--- src/rtl/depth_upscale_2x.sv ---
// Nearest-neighbour 2x upscaler for a single-channel depth stream.
// Each accepted pixel is emitted twice (live copy plus its duplicate slot).
// The row is then replayed from a line buffer, again with each pixel doubled.
// A WxH input becomes a 2Wx2H output with sop/eop/sof/eof framing.
// After an eop pixel the block is ready for the next sop 2W+2 cycles later.
module depth_upscale_2x #(
  parameter  int DATA_WIDTH = 8,
  parameter  int LINE_LEN   = 112,
  localparam int ADDR_W     = $clog2(LINE_LEN)
) (
  input  logic                  clk,
  input  logic                  reset,
  input  logic [DATA_WIDTH-1:0] data_i,
  input  logic                  data_valid_i,
  input  logic                  sop_i,
  input  logic                  eop_i,
  input  logic                  sof_i,
  input  logic                  eof_i,
  output logic [DATA_WIDTH-1:0] data_o,
  output logic                  data_valid_o,
  output logic                  sop_o,
  output logic                  eop_o,
  output logic                  sof_o,
  output logic                  eof_o,
  output logic                  err_o
);

  localparam logic [ADDR_W-1:0] LAST_ADDR = ADDR_W'(LINE_LEN - 1);
  localparam logic [ADDR_W-1:0] ONE       = ADDR_W'(1);

  // LIVE waits for a pixel, DUP is the duplicate slot, REPLAY reads the buffer
  typedef enum logic [1:0] {S_IDLE, S_LIVE, S_DUP, S_REPLAY} state_t;

  state_t                state, nxt_state;
  logic [ADDR_W-1:0]     wr_addr, nxt_wr_addr;
  logic                  full, nxt_full;          // buffer holds LINE_LEN pixels
  logic [ADDR_W-1:0]     last_addr, nxt_last_addr; // W-1 of the row to replay
  logic                  eof_lat, nxt_eof_lat;
  logic                  dup_eop, nxt_dup_eop;     // duplicate slot carries eop
  logic [ADDR_W-1:0]     out_pix, nxt_out_pix;     // replay pixel index
  logic                  phase, nxt_phase;         // 0: first copy, 1: second copy
  logic                  nxt_err;
  logic [DATA_WIDTH-1:0] nxt_data;
  logic                  nxt_valid, nxt_sop, nxt_eop, nxt_sof, nxt_eof;

  logic                  take;
  logic [ADDR_W-1:0]     take_addr;
  logic                  wr_en;
  logic [ADDR_W-1:0]     rd_addr;
  logic                  replay_last;

  logic [DATA_WIDTH-1:0] mem [LINE_LEN];
  logic [DATA_WIDTH-1:0] ram_q;

  function automatic logic [ADDR_W-1:0] sat_inc(input logic [ADDR_W-1:0] a);
    return (a == LAST_ADDR) ? a : a + ONE;
  endfunction

  // Line buffer: write on accepted pixels, registered read every cycle
  // NOTE: the buffer holds only data, so it has no reset; readers never see
  // an address that was not written in the current row.
  always_ff @(posedge clk) begin
    if (wr_en) mem[take_addr] <= data_i;
    ram_q <= mem[rd_addr];
  end

  // Next-state and next-output decode
  // NOTE: every signal gets a default first so no path leaves one unassigned,
  // which would otherwise infer a latch.
  always_comb begin
    nxt_state     = state;
    nxt_wr_addr   = wr_addr;
    nxt_full      = full;
    nxt_last_addr = last_addr;
    nxt_eof_lat   = eof_lat;
    nxt_dup_eop   = dup_eop;
    nxt_out_pix   = out_pix;
    nxt_phase     = phase;
    nxt_err       = err_o;
    nxt_data      = '0;
    nxt_valid     = 1'b0;
    nxt_sop       = 1'b0;
    nxt_eop       = 1'b0;
    nxt_sof       = 1'b0;
    nxt_eof       = 1'b0;
    take          = 1'b0;
    take_addr     = '0;
    wr_en         = 1'b0;
    rd_addr       = '0;   // outside REPLAY this pre-fetches pixel 0
    replay_last   = 1'b0;

    unique case (state)
      S_IDLE: begin
        if (data_valid_i && sop_i) take = 1'b1;
      end
      S_LIVE: begin
        if (data_valid_i) begin
          if (sop_i) begin
            // row abandoned: restart at address 0
            nxt_err = 1'b1;
            take    = 1'b1;
          end else if (!full) begin
            take      = 1'b1;
            take_addr = wr_addr;
          end else begin
            // excess pixel: not stored, not emitted; eop still closes the row
            nxt_err = 1'b1;
            if (eop_i) begin
              nxt_last_addr = wr_addr;
              nxt_eof_lat   = eof_i;
              nxt_out_pix   = '0;
              nxt_phase     = 1'b0;
              nxt_state     = S_REPLAY;
            end
          end
        end
      end
      S_DUP: begin
        nxt_valid = 1'b1;
        nxt_data  = data_o;
        nxt_eop   = dup_eop;
        if (data_valid_i) nxt_err = 1'b1;
        if (dup_eop) begin
          nxt_out_pix = '0;
          nxt_phase   = 1'b0;
          nxt_state   = S_REPLAY;
        end else begin
          nxt_state = S_LIVE;
        end
      end
      S_REPLAY: begin
        replay_last = phase && (out_pix == last_addr);
        nxt_valid   = 1'b1;
        nxt_data    = ram_q;
        nxt_sop     = !phase && (out_pix == '0);
        nxt_eop     = replay_last;
        nxt_eof     = replay_last && eof_lat;
        // fetch the next pixel during the second copy of the current one
        rd_addr     = (phase && out_pix != LAST_ADDR) ? out_pix + ONE : out_pix;
        nxt_phase   = !phase;
        if (phase) nxt_out_pix = sat_inc(out_pix);
        if (data_valid_i) nxt_err = 1'b1;
        if (replay_last) begin
          nxt_wr_addr = '0;
          nxt_full    = 1'b0;
          nxt_state   = S_IDLE;
        end
      end
      default: nxt_state = S_IDLE;
    endcase

    if (take) begin
      wr_en       = 1'b1;
      nxt_wr_addr = sat_inc(take_addr);
      nxt_full    = (take_addr == LAST_ADDR);
      nxt_valid   = 1'b1;
      nxt_data    = data_i;
      nxt_sop     = sop_i;
      nxt_sof     = sop_i && sof_i;
      nxt_dup_eop = eop_i;
      nxt_state   = S_DUP;
      if (eop_i) begin
        nxt_last_addr = take_addr;
        nxt_eof_lat   = eof_i;
      end
    end
  end

  // State and registered outputs
  // NOTE: sequential state uses non-blocking assignments so every register
  // samples the pre-edge values regardless of statement order.
  always_ff @(posedge clk) begin
    if (reset) begin
      state        <= S_IDLE;
      wr_addr      <= '0;
      full         <= 1'b0;
      last_addr    <= '0;
      eof_lat      <= 1'b0;
      dup_eop      <= 1'b0;
      out_pix      <= '0;
      phase        <= 1'b0;
      err_o        <= 1'b0;
      data_o       <= '0;
      data_valid_o <= 1'b0;
      sop_o        <= 1'b0;
      eop_o        <= 1'b0;
      sof_o        <= 1'b0;
      eof_o        <= 1'b0;
    end else begin
      state        <= nxt_state;
      wr_addr      <= nxt_wr_addr;
      full         <= nxt_full;
      last_addr    <= nxt_last_addr;
      eof_lat      <= nxt_eof_lat;
      dup_eop      <= nxt_dup_eop;
      out_pix      <= nxt_out_pix;
      phase        <= nxt_phase;
      err_o        <= nxt_err;
      data_o       <= nxt_data;
      data_valid_o <= nxt_valid;
      sop_o        <= nxt_sop;
      eop_o        <= nxt_eop;
      sof_o        <= nxt_sof;
      eof_o        <= nxt_eof;
    end
  end

endmodule
--- config.mk ---
export PLATFORM = asap7
export DESIGN_NAME = depth_upscale_2x
export DESIGN_NICKNAME = d
export VERILOG_FILES = /design/src/rtl/depth_upscale_2x.sv
export SDC_FILE = /design/constraint.sdc
export NUM_CORES = 1
export LEC_CHECK = 0
export ABC_AREA = 1
export BUFFER_PORTS_ARGS = -buffer_cell BUFx2_ASAP7_75t_R
export CAP_MARGIN = 20
export CORE_MARGIN = 1
export CORE_UTILIZATION = 65
export CORNER = BC
export DETAILED_ROUTE_END_ITERATION = 8
export PLACE_DENSITY = 0.84
export SLEW_MARGIN = 20
export SYNTH_ARGS = -nofsm -noshare
export SYNTH_HDL_FRONTEND = slang
export SYNTH_SLANG_ARGS = --single-unit
--- constraint.sdc ---
# times in ps, capacitances in fF
create_clock -name clk -period 580 [get_ports clk]
set_clock_uncertainty 15 [all_clocks]
set_input_delay 87 -clock clk [delete_from_list [all_inputs] [get_ports clk]]
set_output_delay 87 -clock clk [all_outputs]
set_load 0.5 [all_outputs]
--- asap7_excerpts/config.mk ---
# Some lines of asap7/config.mk
# The design's config.mk overrides what is set with ?=.
export DONT_USE_CELLS          = *x1p*_ASAP7* *xp*_ASAP7*
export DONT_USE_CELLS          += SDF* ICG*
export IO_PLACER_H             ?= M4
export IO_PLACER_V             ?= M5
export MIN_ROUTING_LAYER       ?= M2
export MIN_CLK_ROUTING_LAYER   ?= M4
export MAX_ROUTING_LAYER       ?= M7
--- asap7_excerpts/tech.lef ---
# Some lines of asap7/lef/asap7_tech_1x_201209.lef
LAYER M1
  TYPE ROUTING ;
  DIRECTION VERTICAL ;
  PITCH 0.036 ;
  WIDTH 0.018 ;
END M1
LAYER M2
  TYPE ROUTING ;
  DIRECTION HORIZONTAL ;
  WIDTH 0.018 ;
  PITCH 0.045 0.036 ;
END M2
LAYER M3
  TYPE ROUTING ;
  DIRECTION VERTICAL ;
  PITCH 0.036 ;
  WIDTH 0.018 ;
END M3
LAYER M4
  TYPE ROUTING ;
  DIRECTION HORIZONTAL ;
  PITCH 0.048 ;
  WIDTH 0.024 ;
END M4
LAYER M5
  TYPE ROUTING ;
  DIRECTION VERTICAL ;
  PITCH 0.048 ;
  WIDTH 0.024 ;
END M5
LAYER M6
  TYPE ROUTING ;
  DIRECTION HORIZONTAL ;
  PITCH 0.064 ;
  WIDTH 0.032 ;
END M6
LAYER M7
  TYPE ROUTING ;
  DIRECTION VERTICAL ;
  PITCH 0.064 ;
  WIDTH 0.032 ;
  TYPE ROUTING ;
  DIRECTION VERTICAL ;
END M7
# Some lines of asap7/lef/asap7sc7p5t_28_R_1x_220121a.lef
SITE asap7sc7p5t
  CLASS CORE ;
  SIZE 0.054 BY 0.270 ;
END asap7sc7p5t
--- asap7_excerpts/setRC.tcl ---
# Some lines of asap7/setRC.tcl
# kohm/um and fF/um, for estimates until the routed wires are extracted.
set_layer_rc -layer M2 -resistance 4.62311E-02 -capacitance 1.84542E-01
set_layer_rc -layer M3 -resistance 3.63251E-02 -capacitance 1.53955E-01
set_layer_rc -layer M4 -resistance 2.03083E-02 -capacitance 1.89434E-01
set_layer_rc -layer M5 -resistance 1.93005E-02 -capacitance 1.71593E-01
set_layer_rc -layer M6 -resistance 1.18619E-02 -capacitance 1.76146E-01
set_layer_rc -layer M7 -resistance 1.25311E-02 -capacitance 1.47030E-01
set_wire_rc -signal -resistance 3.23151E-02 -capacitance 1.73323E-01
set_wire_rc -clock -resistance 5.13971E-02 -capacitance 1.44549E-01
--- asap7_excerpts/cells.lib ---
/* Excerpt of the cell library that the flow read, with its values unchanged. It holds, for a
   selection of cell families, the type with the most total area after synthesis (run 1). It also
   covers part of the worst setup path after synthesis (run 1). Delay tables are given for some arcs
   of that path. The other tables are samples, cut to their first index points. All files have the
   units and conditions of the first. Everything else is left out. */
/* asap7/lib/NLDM/asap7sc7p5t_AO_RVT_FF_nldm_211120.lib.gz */
library (asap7sc7p5t_AO_RVT_FF_nldm_211120) {
  delay_model : table_lookup;
  capacitive_load_unit (1,ff);
  leakage_power_unit : "1pW";
  time_unit : "1ps";
  voltage_unit : "1V";
  nom_temperature : 0;
  nom_voltage : 0.77;
  operating_conditions (PVT_0P77V_0C) {
    process : 1;
    temperature : 0;
    voltage : 0.77;
  }
  cell (AO21x1_ASAP7_75t_R) {
    area : 0.08748;
    leakage_power () {
      value : 82.0151;
    }
    pin (Y) {
      direction : output;
      function : "(A1 * A2) + (B)";
      max_capacitance : 46.08;
    }
    pin (A1) {
      direction : input;
      capacitance : 0.620008;
      rise_capacitance : 0.620008;
      fall_capacitance : 0.611597;
    }
    pin (A2) {
      direction : input;
      capacitance : 0.634173;
      rise_capacitance : 0.634173;
      fall_capacitance : 0.634001;
    }
    pin (B) {
      direction : input;
      capacitance : 0.634463;
      rise_capacitance : 0.626818;
      fall_capacitance : 0.634463;
    }
  }
}
/* asap7/lib/NLDM/asap7sc7p5t_SIMPLE_RVT_FF_nldm_211120.lib.gz */
library (asap7sc7p5t_SIMPLE_RVT_FF_nldm_250407) {
  lu_table_template (delay_template_7x7) {
    variable_1 : input_net_transition;
    variable_2 : total_output_net_capacitance;
  }
  cell (NAND2x1_ASAP7_75t_R) {
    area : 0.08748;
    cell_leakage_power : 73.0228;
    leakage_power () {
      value : 73.0228;
    }
    pin (Y) {
      direction : output;
      function : "(!A) + (!B)";
      max_capacitance : 46.08;
      timing () {
        related_pin : "B";
        timing_sense : negative_unate;
        timing_type : combinational;
        cell_fall (delay_template_7x7) {
          index_1 ("5, 10, 20, 40, 80, 160, 320");
          index_2 ("0.72, 1.44, 2.88, 5.76, 11.52, 23.04, 46.08");
          values ( \
            "5.07962, 6.60964, 9.56679, 15.401, 26.994, 50.1675, 96.4414", \
            "6.2146, 8.04685, 11.0664, 16.9149, 28.5445, 51.6913, 98.0291", \
            "7.52647, 9.95867, 13.8238, 19.9753, 31.6101, 54.7895, 101.113", \
            "9.01385, 12.2779, 17.3905, 25.3686, 37.7962, 60.9974, 107.375", \
            "10.4924, 14.7092, 21.5665, 32.2384, 48.427, 73.4517, 119.847", \
            "11.2839, 16.9624, 26.0131, 40.2937, 61.8858, 94.5008, 144.766", \
            "10.0819, 17.6799, 29.8127, 48.5209, 77.6413, 121.129, 186.739" \
          );
        }
      }
    }
    pin (A) {
      direction : input;
      capacitance : 1.07898;
      rise_capacitance : 1.07898;
      fall_capacitance : 1.04531;
    }
    pin (B) {
      direction : input;
      capacitance : 1.08055;
      rise_capacitance : 1.07894;
      fall_capacitance : 1.08055;
    }
  }
  cell (NOR2x1_ASAP7_75t_R) {
    area : 0.08748;
    cell_leakage_power : 45.8729;
    leakage_power () {
      value : 45.8729;
    }
    pin (Y) {
      direction : output;
      function : "(!A * !B)";
      max_capacitance : 46.08;
      timing () {
        related_pin : "B";
        timing_sense : negative_unate;
        timing_type : combinational;
        cell_rise (delay_template_7x7) {
          index_1 ("5, 10, 20, 40, 80, 160, 320");
          index_2 ("0.72, 1.44, 2.88, 5.76, 11.52, 23.04, 46.08");
          values ( \
            "5.97304, 7.93538, 11.7201, 19.1487, 33.8854, 63.3077, 122.093", \
            "7.35075, 9.4301, 13.2457, 20.7021, 35.4657, 64.9064, 123.721", \
            "9.11875, 11.9025, 16.3684, 23.8618, 38.6546, 68.128, 126.977", \
            "11.4874, 15.1058, 20.9371, 30.0901, 45.1159, 74.5354, 133.43", \
            "14.5919, 19.3293, 27.0275, 39.0425, 57.5385, 87.6138, 146.398", \
            "18.7822, 24.9336, 34.8863, 50.7146, 75.1764, 112.421, 172.605", \
            "24.3169, 32.3296, 45.2711, 65.9873, 98.0907, 147.468, 222.148" \
          );
        }
      }
    }
    pin (A) {
      direction : input;
      capacitance : 1.08944;
      rise_capacitance : 1.05275;
      fall_capacitance : 1.08944;
    }
    pin (B) {
      direction : input;
      capacitance : 1.10419;
      rise_capacitance : 1.10419;
      fall_capacitance : 1.10223;
    }
  }
}
/* asap7/lib/NLDM/asap7sc7p5t_SEQ_RVT_FF_nldm_220123.lib */
library (asap7sc7p5t_SEQ_RVT_FF_nldm_220123) {
  power_lut_template (passive_power_template_7x1) {
    variable_1 : input_transition_time;
  }
  cell (DFFHQNx1_ASAP7_75t_R) {
    area : 0.2916;
    leakage_power () {
      value : 150.698;
    }
    pin (QN) {
      direction : output;
      function : "IQN";
      max_capacitance : 46.08;
    }
    pin (CLK) {
      direction : input;
      capacitance : 0.52201;
      rise_capacitance : 0.517449;
      fall_capacitance : 0.52201;
      internal_power () {
        when : "(!D * !QN)";
        fall_power (passive_power_template_7x1) {
          index_1 ("5, 10, 20");
          values ( \
            "0.729938, 0.724046, 0.718802" \
          );
        }
      }
    }
    pin (D) {
      direction : input;
      capacitance : 0.62135;
      rise_capacitance : 0.62135;
      fall_capacitance : 0.619256;
    }
    ff (IQN,IQNN) {
      clocked_on : "CLK";
      next_state : "!D";
    }
  }
}
[Cells and area after synthesis (run 1), for the excerpt's cell types]
Instances and area
  DFFHQNx1: count 945, area of all instances 275.562 µm²
  NOR2x1: count 1011, area of all instances 88.442 µm²
  AO21x1: count 811, area of all instances 70.946 µm²
  NAND2x1: count 778, area of all instances 68.059 µm²
  types not in the excerpt (31): count 2174, area of all instances 196.786 µm²
  total: count 5719, area of all instances 699.796 µm²

[Slew, load and delay along the worst setup path after synthesis (run 1)]
Ideal clock, no wire load.
Start of the path
  path kind: input -> register
  input arrival: 87.0 ps
Arc by arc
  INVx1: pins A -> Y, transitions rise -> fall, input slew 0.0 ps, fanout 2, output load 1.66 fF, cell delay 5.3 ps
  NOR2x1: pins B -> Y, transitions fall -> rise, input slew 8.7 ps, fanout 9, output load 5.61 fF, cell delay 19.9 ps
  AND3x1: pins C -> Y, transitions rise -> rise, input slew 35.5 ps, fanout 5, output load 4.46 fF, cell delay 32.0 ps
  AND2x4: pins A -> Y, transitions rise -> rise, input slew 30.7 ps, fanout 10, output load 6.18 fF, cell delay 21.0 ps
  AND3x1: pins A -> Y, transitions rise -> rise, input slew 13.5 ps, fanout 1, output load 0.69 fF, cell delay 18.1 ps
  BUFx3: pins A -> Y, transitions rise -> rise, input slew 9.3 ps, fanout 9, output load 9.17 fF, cell delay 20.6 ps
  NAND2x1: pins B -> Y, transitions rise -> fall, input slew 21.3 ps, fanout 3, output load 1.89 fF, cell delay 11.4 ps
  INVx1: pins A -> Y, transitions fall -> rise, input slew 14.9 ps, fanout 9, output load 8.57 fF, cell delay 29.2 ps
  BUFx3: pins A -> Y, transitions rise -> rise, input slew 52.7 ps, fanout 10, output load 7.28 fF, cell delay 27.0 ps
  NOR2x1: pins B -> Y, transitions rise -> fall, input slew 18.6 ps, fanout 1, output load 0.63 fF, cell delay 8.3 ps
  AO21x1: pins B -> Y, transitions fall -> fall, input slew 11.3 ps, fanout 1, output load 0.62 fF, cell delay 16.1 ps
End of the path
  data arrival time: 295.8 ps
  required time: 557.2 ps
  slack: 261.3 ps

==> impl_metrics.env, run 1 <==
export IMPL_worstHoldPathType="in -> reg"
export IMPL_row_count=121
export IMPL_place_detailed_instances=5693
export IMPL_clk_insertion_delay_late_ps=83
export IMPL_cts_root_buffer="BUFx8_ASAP7_75t_R"
export IMPL_path_cells="NOR2x2 -> NAND2x1 -> OAI21x1 -> OA21x2 -> OAI21x1 -> BUFx6f -> BUFx16f -> OAI21x1 -> AOI21x1 -> NOR2x1 -> AOI21x1 -> NAND2x1 -> AOI21x1"
export IMPL_synth_simple_area_share_pct=25.2
export IMPL_die_area_mm2=0.00121
export IMPL_diodes=0
export IMPL_detailroute_wirelength_m3_um=7510
export IMPL_p_seq_share_pct=54.4
export IMPL_mostFrequentLayoutCells="1,010 x NOR2x1_ASAP7_75t_R, 945 x DFFHQNx1_ASAP7_75t_R, 811 x AO21x1_ASAP7_75t_R"
export IMPL_worstSetupPathType="reg -> reg"
export IMPL_number_of_sinks_on_the_clock_net=945
export IMPL_timing_max_cap_violations=0
export IMPL_ff2ff_path_depth=13
export IMPL_grt_overflow_total=0
export IMPL_most_common_cell_after_layout_fill_and_taps_aside="NOR2x1_ASAP7_75t_R"
export IMPL_outcome="complete, no violations"
export IMPL_post_cts_resized_instances=0
export IMPL_post_cts_hold_buffer_count=1
export IMPL_synth_area_um2=700
export IMPL_endpoint_of_the_worst_slack_reg_to_reg_timing_path="ram_q[2]"
export IMPL_drtAntennaViolNets=0
export IMPL_period_minus_slack_ps=472
export IMPL_synth_sequential_area_ratio_pct=39.4
export IMPL_routed_wire_length_per_instance_um=2.60
export IMPL_grt_use_total_pct=14.6
export IMPL_detailed_route_wire_length_um=15000
export IMPL_cts_root_to_sink_buffers=3
export IMPL_finalHoldViolations=0
export IMPL_synth_compound_area_share_pct=26.9
export IMPL_maxSlewViolCount=0
export IMPL_pwr_share_comb_pct=5.0
export IMPL_vias_per_cell=7.99
export IMPL_syn_mean_instance_area_um2=0.122
export IMPL_cp_max_fo=45
export IMPL_powerDensity_mw_per_mm2=6550
export IMPL_worst_path_largest_cell_delay_ps=62
export IMPL_cts_setup_buffers=0
export IMPL_final_core_util_pct=66.0
export IMPL_netSwitchingFraction_pct=23.1
export IMPL_p_switching_mw=1.07
export IMPL_arithmetic_cell_share_of_the_synthesized_area_counting_full_adders_half_adders_and_majority_gates_pct=0
export IMPL_sort_of_element_at_the_end_of_the_critical_path="register"
export IMPL_coreArea_mm2=0.00107
export IMPL_slew_limit_headroom_pct=33.2
export IMPL_routabilityCongestion=0.597
export IMPL_cts_htree_levels=2
export IMPL_syn_to_final_growth_pct=1.03
export IMPL_bufs_and_invs_on_worst_path=2
export IMPL_p_int_mw=3.56
export IMPL_drt_first_pass_iters=4
export IMPL_drc=0
export IMPL_hold_path_endpoint="sof_o"
export IMPL_irDropWorstVdd_mv=4.65
export IMPL_most_area_hungry_cell_type_in_the_yosys_netlist="DFFHQNx1_ASAP7_75t_R"
export IMPL_flops_latches_synth=945
export IMPL_post_route_cells_drive_above_1_share_pct=10.3
export IMPL_yosys_area_share_xor_xnor_pct=0.298
export IMPL_tightestPinTransition_ps=214
export IMPL_timing_critical_path_arrival_ps=525
export IMPL_synth_comb_area_leader="compound AO/OA/AOI/OAI gates"
export IMPL_drt_iter0_drc=1075
export IMPL_m4_length_um=1880
export IMPL_p_leak_nw=484
export IMPL_crit_reg2reg_launch="out_pix[0]"
export IMPL_n_fill_cell=5401
export IMPL_die_width_um=34.8
export IMPL_crit_required_ps=633
export IMPL_grt_start_max_net_pins=59
export IMPL_design_final_nets=5458
export IMPL_clock_power_share_pct=40.6
export IMPL_min_delay_path_depth=3
export IMPL_synth_yosys_warnings=1
export IMPL_setup_reg_to_reg_worst_slack_ps=108
export IMPL_synthesis_instances=5719
export IMPL_ys_types=35
export IMPL_numCtsBuffers=48
export IMPL_vias=46191
export IMPL_placement_io_buffers=28
export IMPL_worst_hold_slack_ps=15.0
export IMPL_fin_setup_tns_ps=0
export IMPL_timing_final_crit_share_pct=81.4
export IMPL_clk_transition_reported_paths_ps=16
export IMPL_worst_setup_path_start_kind="register"
export IMPL_die_h_um=34.8
export IMPL_m2Wirelength_um=5370
export IMPL_synth_top_area_share_pct=39.4
export IMPL_dp_hpwl_um=9580
export IMPL_synth_top_cells_by_area="DFFHQNx1_ASAP7_75t_R 39%, NOR2x1_ASAP7_75t_R 13%, AO21x1_ASAP7_75t_R 10%, NAND2x1_ASAP7_75t_R 9.7%, AOI21x1_ASAP7_75t_R 6.8%"
export IMPL_finish_cell_count_without_fillers=5784
export IMPL_grt_first_pass_wirelength_um=22700
export IMPL_worst_hold_startpoint="sof_i"
export IMPL_top_level_ports=29
export IMPL_clock_tree_from_tritoncts="done"
export IMPL_crit_slowest_cell="DFFHQNx1_ASAP7_75t_R"
export IMPL_grt_setup_unrepaired="no"
export IMPL_final_setup_violations=0
export IMPL_synthesis_nets=5734
export IMPL_cpLargestDelayFamily="compound AO/OA/AOI/OAI gates"
export IMPL_fmax_mhz=2120
export IMPL_initial_utilization_pct=65.3
export IMPL_vias_in_the_first_global_route=40373
logic make-up (layout without fill, tap and decap cells):
family	Yosys count	count (layout)
buffers and inverters	945	707
AO/OA/AOI/OAI	1805	1805
AND/OR/NAND/NOR	2011	2011
XOR/XNOR	13	13
flip-flops	945	945
metal layers:
| layer | share of wire [%] | GRT usage [%] |
|---|---|---|
| M2 | 36 | 35.0 |
| M3 | 50 | 30.5 |
| M4 | 13 | 3.10 |
| M5 | 1.9 | 2.20 |
| M6 | 0 | 0 |
| M7 | 0 | 0 |
power by group through the flow:
stage,combinational [mW],sequential (mW),clock [mW]
2_1_floorplan,0.187,2.60,0
3_3_place_gp,0.225,2.61,0
3_5_place_dp,0.225,2.61,0
4_1_cts,0.226,2.52,1.88
5_1_grt,0.238,2.52,1.94
6_report,0.230,2.52,1.88
worst max path at each step:
stage	start	to	cells after the start
floorplan	data_valid_i	mem[111][5]	11
global placement	out_pix[0]	ram_q[2]	12
detailed placement	state[1]	ram_q[2]	13
CTS	state[1]	ram_q[2]	13
global route	state[1]	ram_q[1]	13
finish	out_pix[0]	ram_q[2]	13
synth_stat cells, drive strengths merged:
master and count:
XOR2 5, AO22 18, AOI22 24, XNOR2 8
NOR2 1012, NAND2 778, AO21 811, OR2 48
AND4 2, AND5 4, AND3 87, AOI221 10
OR4 2, OA211 4, BUF 443, NOR3 1
OR5 1, AOI211 40, OAI21 280, AND2 76
AO32 3, DFFHQN 945, AO221 1, AOI21 408
INV 502, OA21 206
sequential cells by signal, indices dropped and copies added, names as in the netlist, 2 cells and up:
register and flops:
mem 896, data_o 8, ram_q 8, last_addr 7
out_pix 7, wr_addr 7, state 2
metrics by stage:
stage               total power, mW  area (µm²)  setup slack, ps
floorplan                      2.79         700              261
finish                         4.63         707              108
global route                   4.70         707              117
global placement               2.83         684              157
detailed placement             2.84         685              153
CTS                            4.63         706              148
cell type report:
type | instances | area (µm²) | area share [%]
Timing Repair Buffer | 117 | 12.1 | 1.72
Clock buffer | 78 | 20.3 | 2.87
Sequential cell | 945 | 276 | 39.0
Inverter | 502 | 22.2 | 3.13
Multi-Input combinational cell | 3829 | 367 | 51.9
Clock inverter | 10 | 1.25 | 0.177
Tap cell | 303 | 8.84 | 1.25
tightest hold or removal path, delay by kind of cell:
family        cells  cell delay, ps
buf+inv           2              22
simple gates      1              13
Power figures use the tool's default switching activity.
==> run 2: changes to the inputs <==
- CORE_UTILIZATION: 65 -> 64
- PLACE_DENSITY: 0.84 -> 0.83
- clock period: 580 -> 470 ps (I/O delays scaled with it)
==> impl_metrics.env, run 2 (same netlist as run 1, synthesis figures left out) <==
export IMPL_outcome="complete, no violations"
export IMPL_worst_hold_slack_ps=7.33
export IMPL_place_detailed_instances=5747
export IMPL_hold_path_endpoint="dup_eop"
export IMPL_cts_root_to_sink_buffers=3
export IMPL_bufs_and_invs_on_worst_path=2
export IMPL_clock_tree_from_tritoncts="done"
export IMPL_fmax_mhz=2320
export IMPL_design_power_total_mw=5.63
export IMPL_min_delay_path_depth=3
export IMPL_worstHoldPathType="in -> reg"
export IMPL_diodes=0
export IMPL_pre_cts_ws_ps=68.9
export IMPL_path_cells="NOR2x1 -> NAND2x1 -> INVx1 -> OAI21x1 -> BUFx6f -> OR2x2 -> AOI21x1 -> OAI21x1 -> AOI21x1 -> NOR2x1 -> AOI21x1 -> NAND2x1 -> AOI21x1"
export IMPL_largestRegisters="mem x896, data_o x8, ram_q x8"
export IMPL_grt_setup_unrepaired="no"
export IMPL_use_m2_pct=34.4
export IMPL_cts_setup_buffers=0
export IMPL_cpLargestDelayFamily="simple AND/OR/NAND/NOR gates"
export IMPL_finish_cell_count_without_fillers=5837
export IMPL_registers_top_by_ff_count="mem"
export IMPL_grt_first_pass_wirelength_um=22500
export IMPL_crit_reg2reg_launch="state[1]"
export IMPL_syn_to_final_growth_pct=1.53
export IMPL_grt_use_total_pct=14.4
export IMPL_coreArea_mm2=0.00109
export IMPL_worst_setup_path_start_kind="register"
export IMPL_vias=45885
export IMPL_routabilityCongestion=0.604
export IMPL_crit_path_frequent_cell="AOI21x1_ASAP7_75t_R"
export IMPL_post_route_cells_drive_above_1_share_pct=11.1
export IMPL_fin_setup_tns_ps=0
export IMPL_routed_wire_length_per_instance_um=2.55
export IMPL_crit_required_ps=522
export IMPL_setup_reg_to_reg_worst_slack_ps=40
export IMPL_grt_start_max_net_pins=89
export IMPL_irDropWorstVdd_mv=4.36
export IMPL_drtAntennaViolNets=0
export IMPL_clk_insertion_delay_late_ps=82
export IMPL_cts_htree_levels=2
export IMPL_worst_path_largest_cell_delay_ps=70
export IMPL_grt_m3_usage_pct=30.0
export IMPL_maxSlewViolCount=0
export IMPL_dp_hpwl_um=9510
export IMPL_endpoint_of_the_worst_slack_reg_to_reg_timing_path="ram_q[1]"
export IMPL_grt_overflow_total=0
export IMPL_final_setup_violations=0
export IMPL_worstSetupPathType="reg -> reg"
export IMPL_die_h_um=35.1
export IMPL_die_width_um=35.1
export IMPL_tightestPinTransition_ps=234
export IMPL_post_cts_resized_instances=0
export IMPL_mostFrequentLayoutCells="1,010 x NOR2x1_ASAP7_75t_R, 945 x DFFHQNx1_ASAP7_75t_R, 811 x AO21x1_ASAP7_75t_R"
export IMPL_initial_utilization_pct=64.4
export IMPL_row_count=122
export IMPL_worst_hold_startpoint="eop_i"
export IMPL_most_common_cell_after_layout_fill_and_taps_aside="NOR2x1_ASAP7_75t_R"
export IMPL_final_core_util_pct=65.4
export IMPL_stdcell_area_um2=711
export IMPL_drc=0
export IMPL_clk_transition_reported_paths_ps=14
export IMPL_vias_in_the_first_global_route=40706
export IMPL_drt_iter0_drc=930
export IMPL_cts_root_buffer="BUFx8_ASAP7_75t_R"
export IMPL_global_route_peak_usage_layer="M2"
export IMPL_detailed_route_wire_length_um=14900
export IMPL_ff2ff_path_depth=13
export IMPL_sort_of_element_at_the_end_of_the_critical_path="register"
export IMPL_powerDensity_mw_per_mm2=7920
export IMPL_placed_area_um2=690
export IMPL_slew_limit_headroom_pct=27.0
export IMPL_post_route_worst_setup_slack_ps=39.6
export IMPL_period_minus_slack_ps=430
export IMPL_design_final_nets=5509
export IMPL_timing_max_cap_violations=0
export IMPL_use_m4_pct=3.00
export IMPL_number_of_sinks_on_the_clock_net=945
export IMPL_drt_first_pass_iters=5
export IMPL_timing_critical_path_arrival_ps=483
export IMPL_largest_reg_flops=896
export IMPL_p_leak_nw=490
export IMPL_vias_per_cell=7.86
export IMPL_top_level_ports=29
export IMPL_placement_io_buffers=28
export IMPL_cp_max_fo=69
export IMPL_finalHoldViolations=0
export IMPL_numCtsBuffers=47
export IMPL_die_area_mm2=0.00123
export IMPL_timing_final_crit_share_pct=91.6
export IMPL_crit_slowest_cell="DFFHQNx1_ASAP7_75t_R"
## run 2: changes by cell type in the layout (fill, tap and decap cells not counted)
cell / previous run / this run
INVx3_ASAP7_75t_R: 4 / 5
BUFx4f_ASAP7_75t_R: 10 / 13
BUFx2_ASAP7_75t_R: 36 / 41
INVx6_ASAP7_75t_R: 1 / 0
BUFx3_ASAP7_75t_R: 57 / 98
CKINVDCx10_ASAP7_75t_R: 1 / 0
BUFx6f_ASAP7_75t_R: 28 / 38
INVx8_ASAP7_75t_R: 2 / 1
BUFx16f_ASAP7_75t_R: 47 / 42
INVx5_ASAP7_75t_R: 3 / 1
## run 2: worst max path at each step
stage | from | end | depth (start not counted)
CTS | state[1] | ram_q[3] | 14
detailed placement | state[0] | mem[48][2] | 11
global route | state[1] | ram_q[4] | 14
floorplan | data_valid_i | mem[111][5] | 11
finish | state[1] | ram_q[1] | 13
global placement | state[0] | mem[48][7] | 11
## run 2: report_power, final
| part | internal (mW) | total (mW) | switching [mW] |
|---|---|---|---|
| clock | 1.17 | 2.23 | 1.07 |
| sequential | 3.08 | 3.11 | 0.0349 |
| combinational | 0.0974 | 0.287 | 0.190 |
| total | 4.34 | 5.63 | 1.29 |
## run 2: final cells by class
type | count | area (µm²)
Fill cell | 5569 | 376
Multi-Input combinational cell | 3829 | 367
Sequential cell | 945 | 276
Inverter | 502 | 22.2
Clock buffer | 80 | 19.7
Timing Repair Buffer | 169 | 16.9
Tap cell | 306 | 8.92
Clock inverter | 6 | 0.510
## run 2: layer usage
metal | routed length, µm | share of wire, %
M2 | 5250 | 35
M3 | 7350 | 49
M4 | 1900 | 13
M5 | 393 | 2.6
M6 | 3 | 0.020
M7 | 0 | 0
## run 2: repair_timing
action / in CTS / in global routing
hold buffers: 4 / 0
endpoints found under the setup margin: 0 / 0
endpoints found under the hold margin: 11 / 0
## run 2: worst min-delay path, cell delays in order
cell	delay, ps
BUFx2_ASAP7_75t_R	13
AND3x1_ASAP7_75t_R	16
AO22x1_ASAP7_75t_R	16
==> run 3: changes to the inputs <==
- CORE_UTILIZATION: 64 -> 45
- PLACE_DENSITY: 0.83 -> unset
==> impl_metrics.env, run 3 (same netlist as run 1, synthesis figures left out) <==
export IMPL_timing_final_crit_share_pct=94.3
export IMPL_post_cts_hold_buffer_count=9
export IMPL_slew_limit_headroom_pct=25.3
export IMPL_diodes=0
export IMPL_syn_to_final_growth_pct=2.42
export IMPL_cpLargestDelayFamily="simple AND/OR/NAND/NOR gates"
export IMPL_crit_path_frequent_cell="AOI21x1_ASAP7_75t_R"
export IMPL_die_area_mm2=0.00172
export IMPL_most_common_cell_after_layout_fill_and_taps_aside="NOR2x1_ASAP7_75t_R"
export IMPL_number_of_sinks_on_the_clock_net=945
export IMPL_grt_setup_unrepaired="no"
export IMPL_maxSlewViolCount=0
export IMPL_startpoint="state[1]"
export IMPL_path_cells="NOR2x1 -> NAND2x1 -> INVx1 -> OAI21x1 -> BUFx6f -> OR2x2 -> AOI21x1 -> OAI21x1 -> AOI21x1 -> NOR2x1 -> AOI21x1 -> NAND2x1 -> AOI21x1"
export IMPL_timing_max_cap_violations=0
export IMPL_bufs_and_invs_on_worst_path=2
export IMPL_detailed_route_wire_length_um=16500
export IMPL_clk_transition_reported_paths_ps=16
export IMPL_vias_in_the_first_global_route=38934
export IMPL_post_route_cells_drive_above_1_share_pct=11.2
export IMPL_cts_root_buffer="BUFx8_ASAP7_75t_R"
export IMPL_largest_reg_flops=896
export IMPL_cts_setup_buffers=0
export IMPL_top_level_ports=29
export IMPL_final_setup_violations=0
export IMPL_worst_setup_path_start_kind="register"
export IMPL_die_width_um=41.4
export IMPL_worstSetupPathType="reg -> reg"
export IMPL_die_h_um=41.4
export IMPL_design_power_total_mw=5.93
export IMPL_clk_insertion_delay_late_ps=87
export IMPL_setup_reg_to_reg_worst_slack_ps=27
export IMPL_ff2ff_path_depth=13
export IMPL_cts_htree_levels=2
export IMPL_design_final_nets=5508
export IMPL_crit_slowest_cell="DFFHQNx1_ASAP7_75t_R"
export IMPL_worstHoldPathType="in -> reg"
export IMPL_post_cts_resized_instances=0
export IMPL_vias_per_cell=7.79
export IMPL_p_leak_nw=495
export IMPL_routabilityCongestion=0.583
export IMPL_placement_io_buffers=28
export IMPL_sort_of_element_at_the_end_of_the_critical_path="register"
export IMPL_drt_first_pass_iters=4
export IMPL_dp_hpwl_um=10600
export IMPL_mostFrequentLayoutCells="1,010 x NOR2x1_ASAP7_75t_R, 945 x DFFHQNx1_ASAP7_75t_R, 811 x AO21x1_ASAP7_75t_R"
export IMPL_outcome="complete, no violations"
export IMPL_worst_path_largest_cell_delay_ps=69
export IMPL_numCtsBuffers=51
export IMPL_endpoint_of_the_worst_slack_reg_to_reg_timing_path="ram_q[5]"
export IMPL_fin_setup_tns_ps=0
export IMPL_tightestPinTransition_ps=239
export IMPL_timing_critical_path_to="ram_q[5]"
export IMPL_cts_root_to_sink_buffers=3
export IMPL_timing_critical_path_depth=13
export IMPL_grt_use_total_pct=11.3
export IMPL_coreArea_mm2=0.00154
export IMPL_drtAntennaViolNets=0
export IMPL_grt_start_max_net_pins=77
export IMPL_cp_max_fo=62
export IMPL_vias=45962
export IMPL_drt_iter0_drc=942
export IMPL_n_fill_cell=7881
export IMPL_grt_overflow_total=0
export IMPL_registers_top_by_ff_count="mem"
export IMPL_crit_required_ps=522
export IMPL_crit_reg2reg_launch="state[1]"
export IMPL_row_count=145
export IMPL_largestRegisters="mem x896, data_o x8, ram_q x8"
export IMPL_period_minus_slack_ps=443
export IMPL_irDropWorstVdd_mv=3.71
export IMPL_powerDensity_mw_per_mm2=8280
export IMPL_clock_tree_from_tritoncts="done"
export IMPL_initial_utilization_pct=45.4
export IMPL_drc=0
export IMPL_fmax_mhz=2260
export IMPL_routed_wire_length_per_instance_um=2.80
export IMPL_finalHoldViolations=0
export IMPL_timing_critical_path_arrival_ps=495
export IMPL_grt_first_pass_wirelength_um=24100
==> run 3: worst min path at each step <==
stage               depth (start not counted)       from        end  slack, ps
CTS                                         4      eof_i    eof_lat        0.7
finish                                      4      eof_i    eof_lat          9
detailed placement                          1  data_o[4]  data_o[4]         28
global route                                4      eof_i    eof_lat          3
floorplan                                   1  data_o[5]  data_o[5]         26
global placement                            1  data_o[6]  data_o[6]         28
==> run 3: worst reg2reg max path: stages (launching register included) <==
cell and delay, ps:
DFFHQNx1_ASAP7_75t_R 69, NOR2x1_ASAP7_75t_R 43, NAND2x1_ASAP7_75t_R 19, INVx1_ASAP7_75t_R 13
OAI21x1_ASAP7_75t_R 36, BUFx6f_ASAP7_75t_R 43, OR2x2_ASAP7_75t_R 86, AOI21x1_ASAP7_75t_R 10
OAI21x1_ASAP7_75t_R 11, AOI21x1_ASAP7_75t_R 16, NOR2x1_ASAP7_75t_R 20, AOI21x1_ASAP7_75t_R 20
NAND2x1_ASAP7_75t_R 15, AOI21x1_ASAP7_75t_R 10
==> run 3: per-layer routing <==
metal / share of wire [%] / up-vias / GRT usage, % / wire, µm
M7: 0 / - / 0 / 0
M3: 47 / 2168 / 22.4 / 7750
M1: - / 17830 / - / -
M4: 7.5 / 156 / 1.72 / 1240
M5: 1.4 / 0 / 1.25 / 225
M2: 44 / 25808 / 29.7 / 7310
M6: 0 / 0 / 0 / 0
==> run 3: area by class of cell <==
cell class,instances,area [µm²],share of cell area [%]
Tap cell,363,10.6,1.48
Clock buffer,85,23.1,3.22
Clock inverter,10,0.831,0.116
Timing Repair Buffer,164,17.7,2.47
Inverter,502,22.2,3.09
Sequential cell,945,276,38.4
Multi-Input combinational cell,3829,367,51.2
==> run 3: metrics by stage <==
stage / util (%) / hold WS [ps] / worst slack, ps / instances / instance area [µm²]
finish: 46.5 / 8.66 / 26.6 / 5898 / 717
floorplan: - / 25.6 / 168 / 5719 / 700
CTS: 46.5 / 0.686 / 57.1 / 5897 / 716
detailed placement: 44.9 / 27.7 / 68.3 / 5793 / 692
global route: 46.5 / 3.20 / 21.1 / 5898 / 717
global placement: 44.9 / 28.2 / 67.1 / 5793 / 692
==> run 3: power by group <==
part	leakage [nW]	switching, mW	total, mW	internal (mW)
logic	341	0.193	0.291	0.0982
clock network	23.4	1.13	2.53	1.39
registers	131	0.0391	3.12	3.08
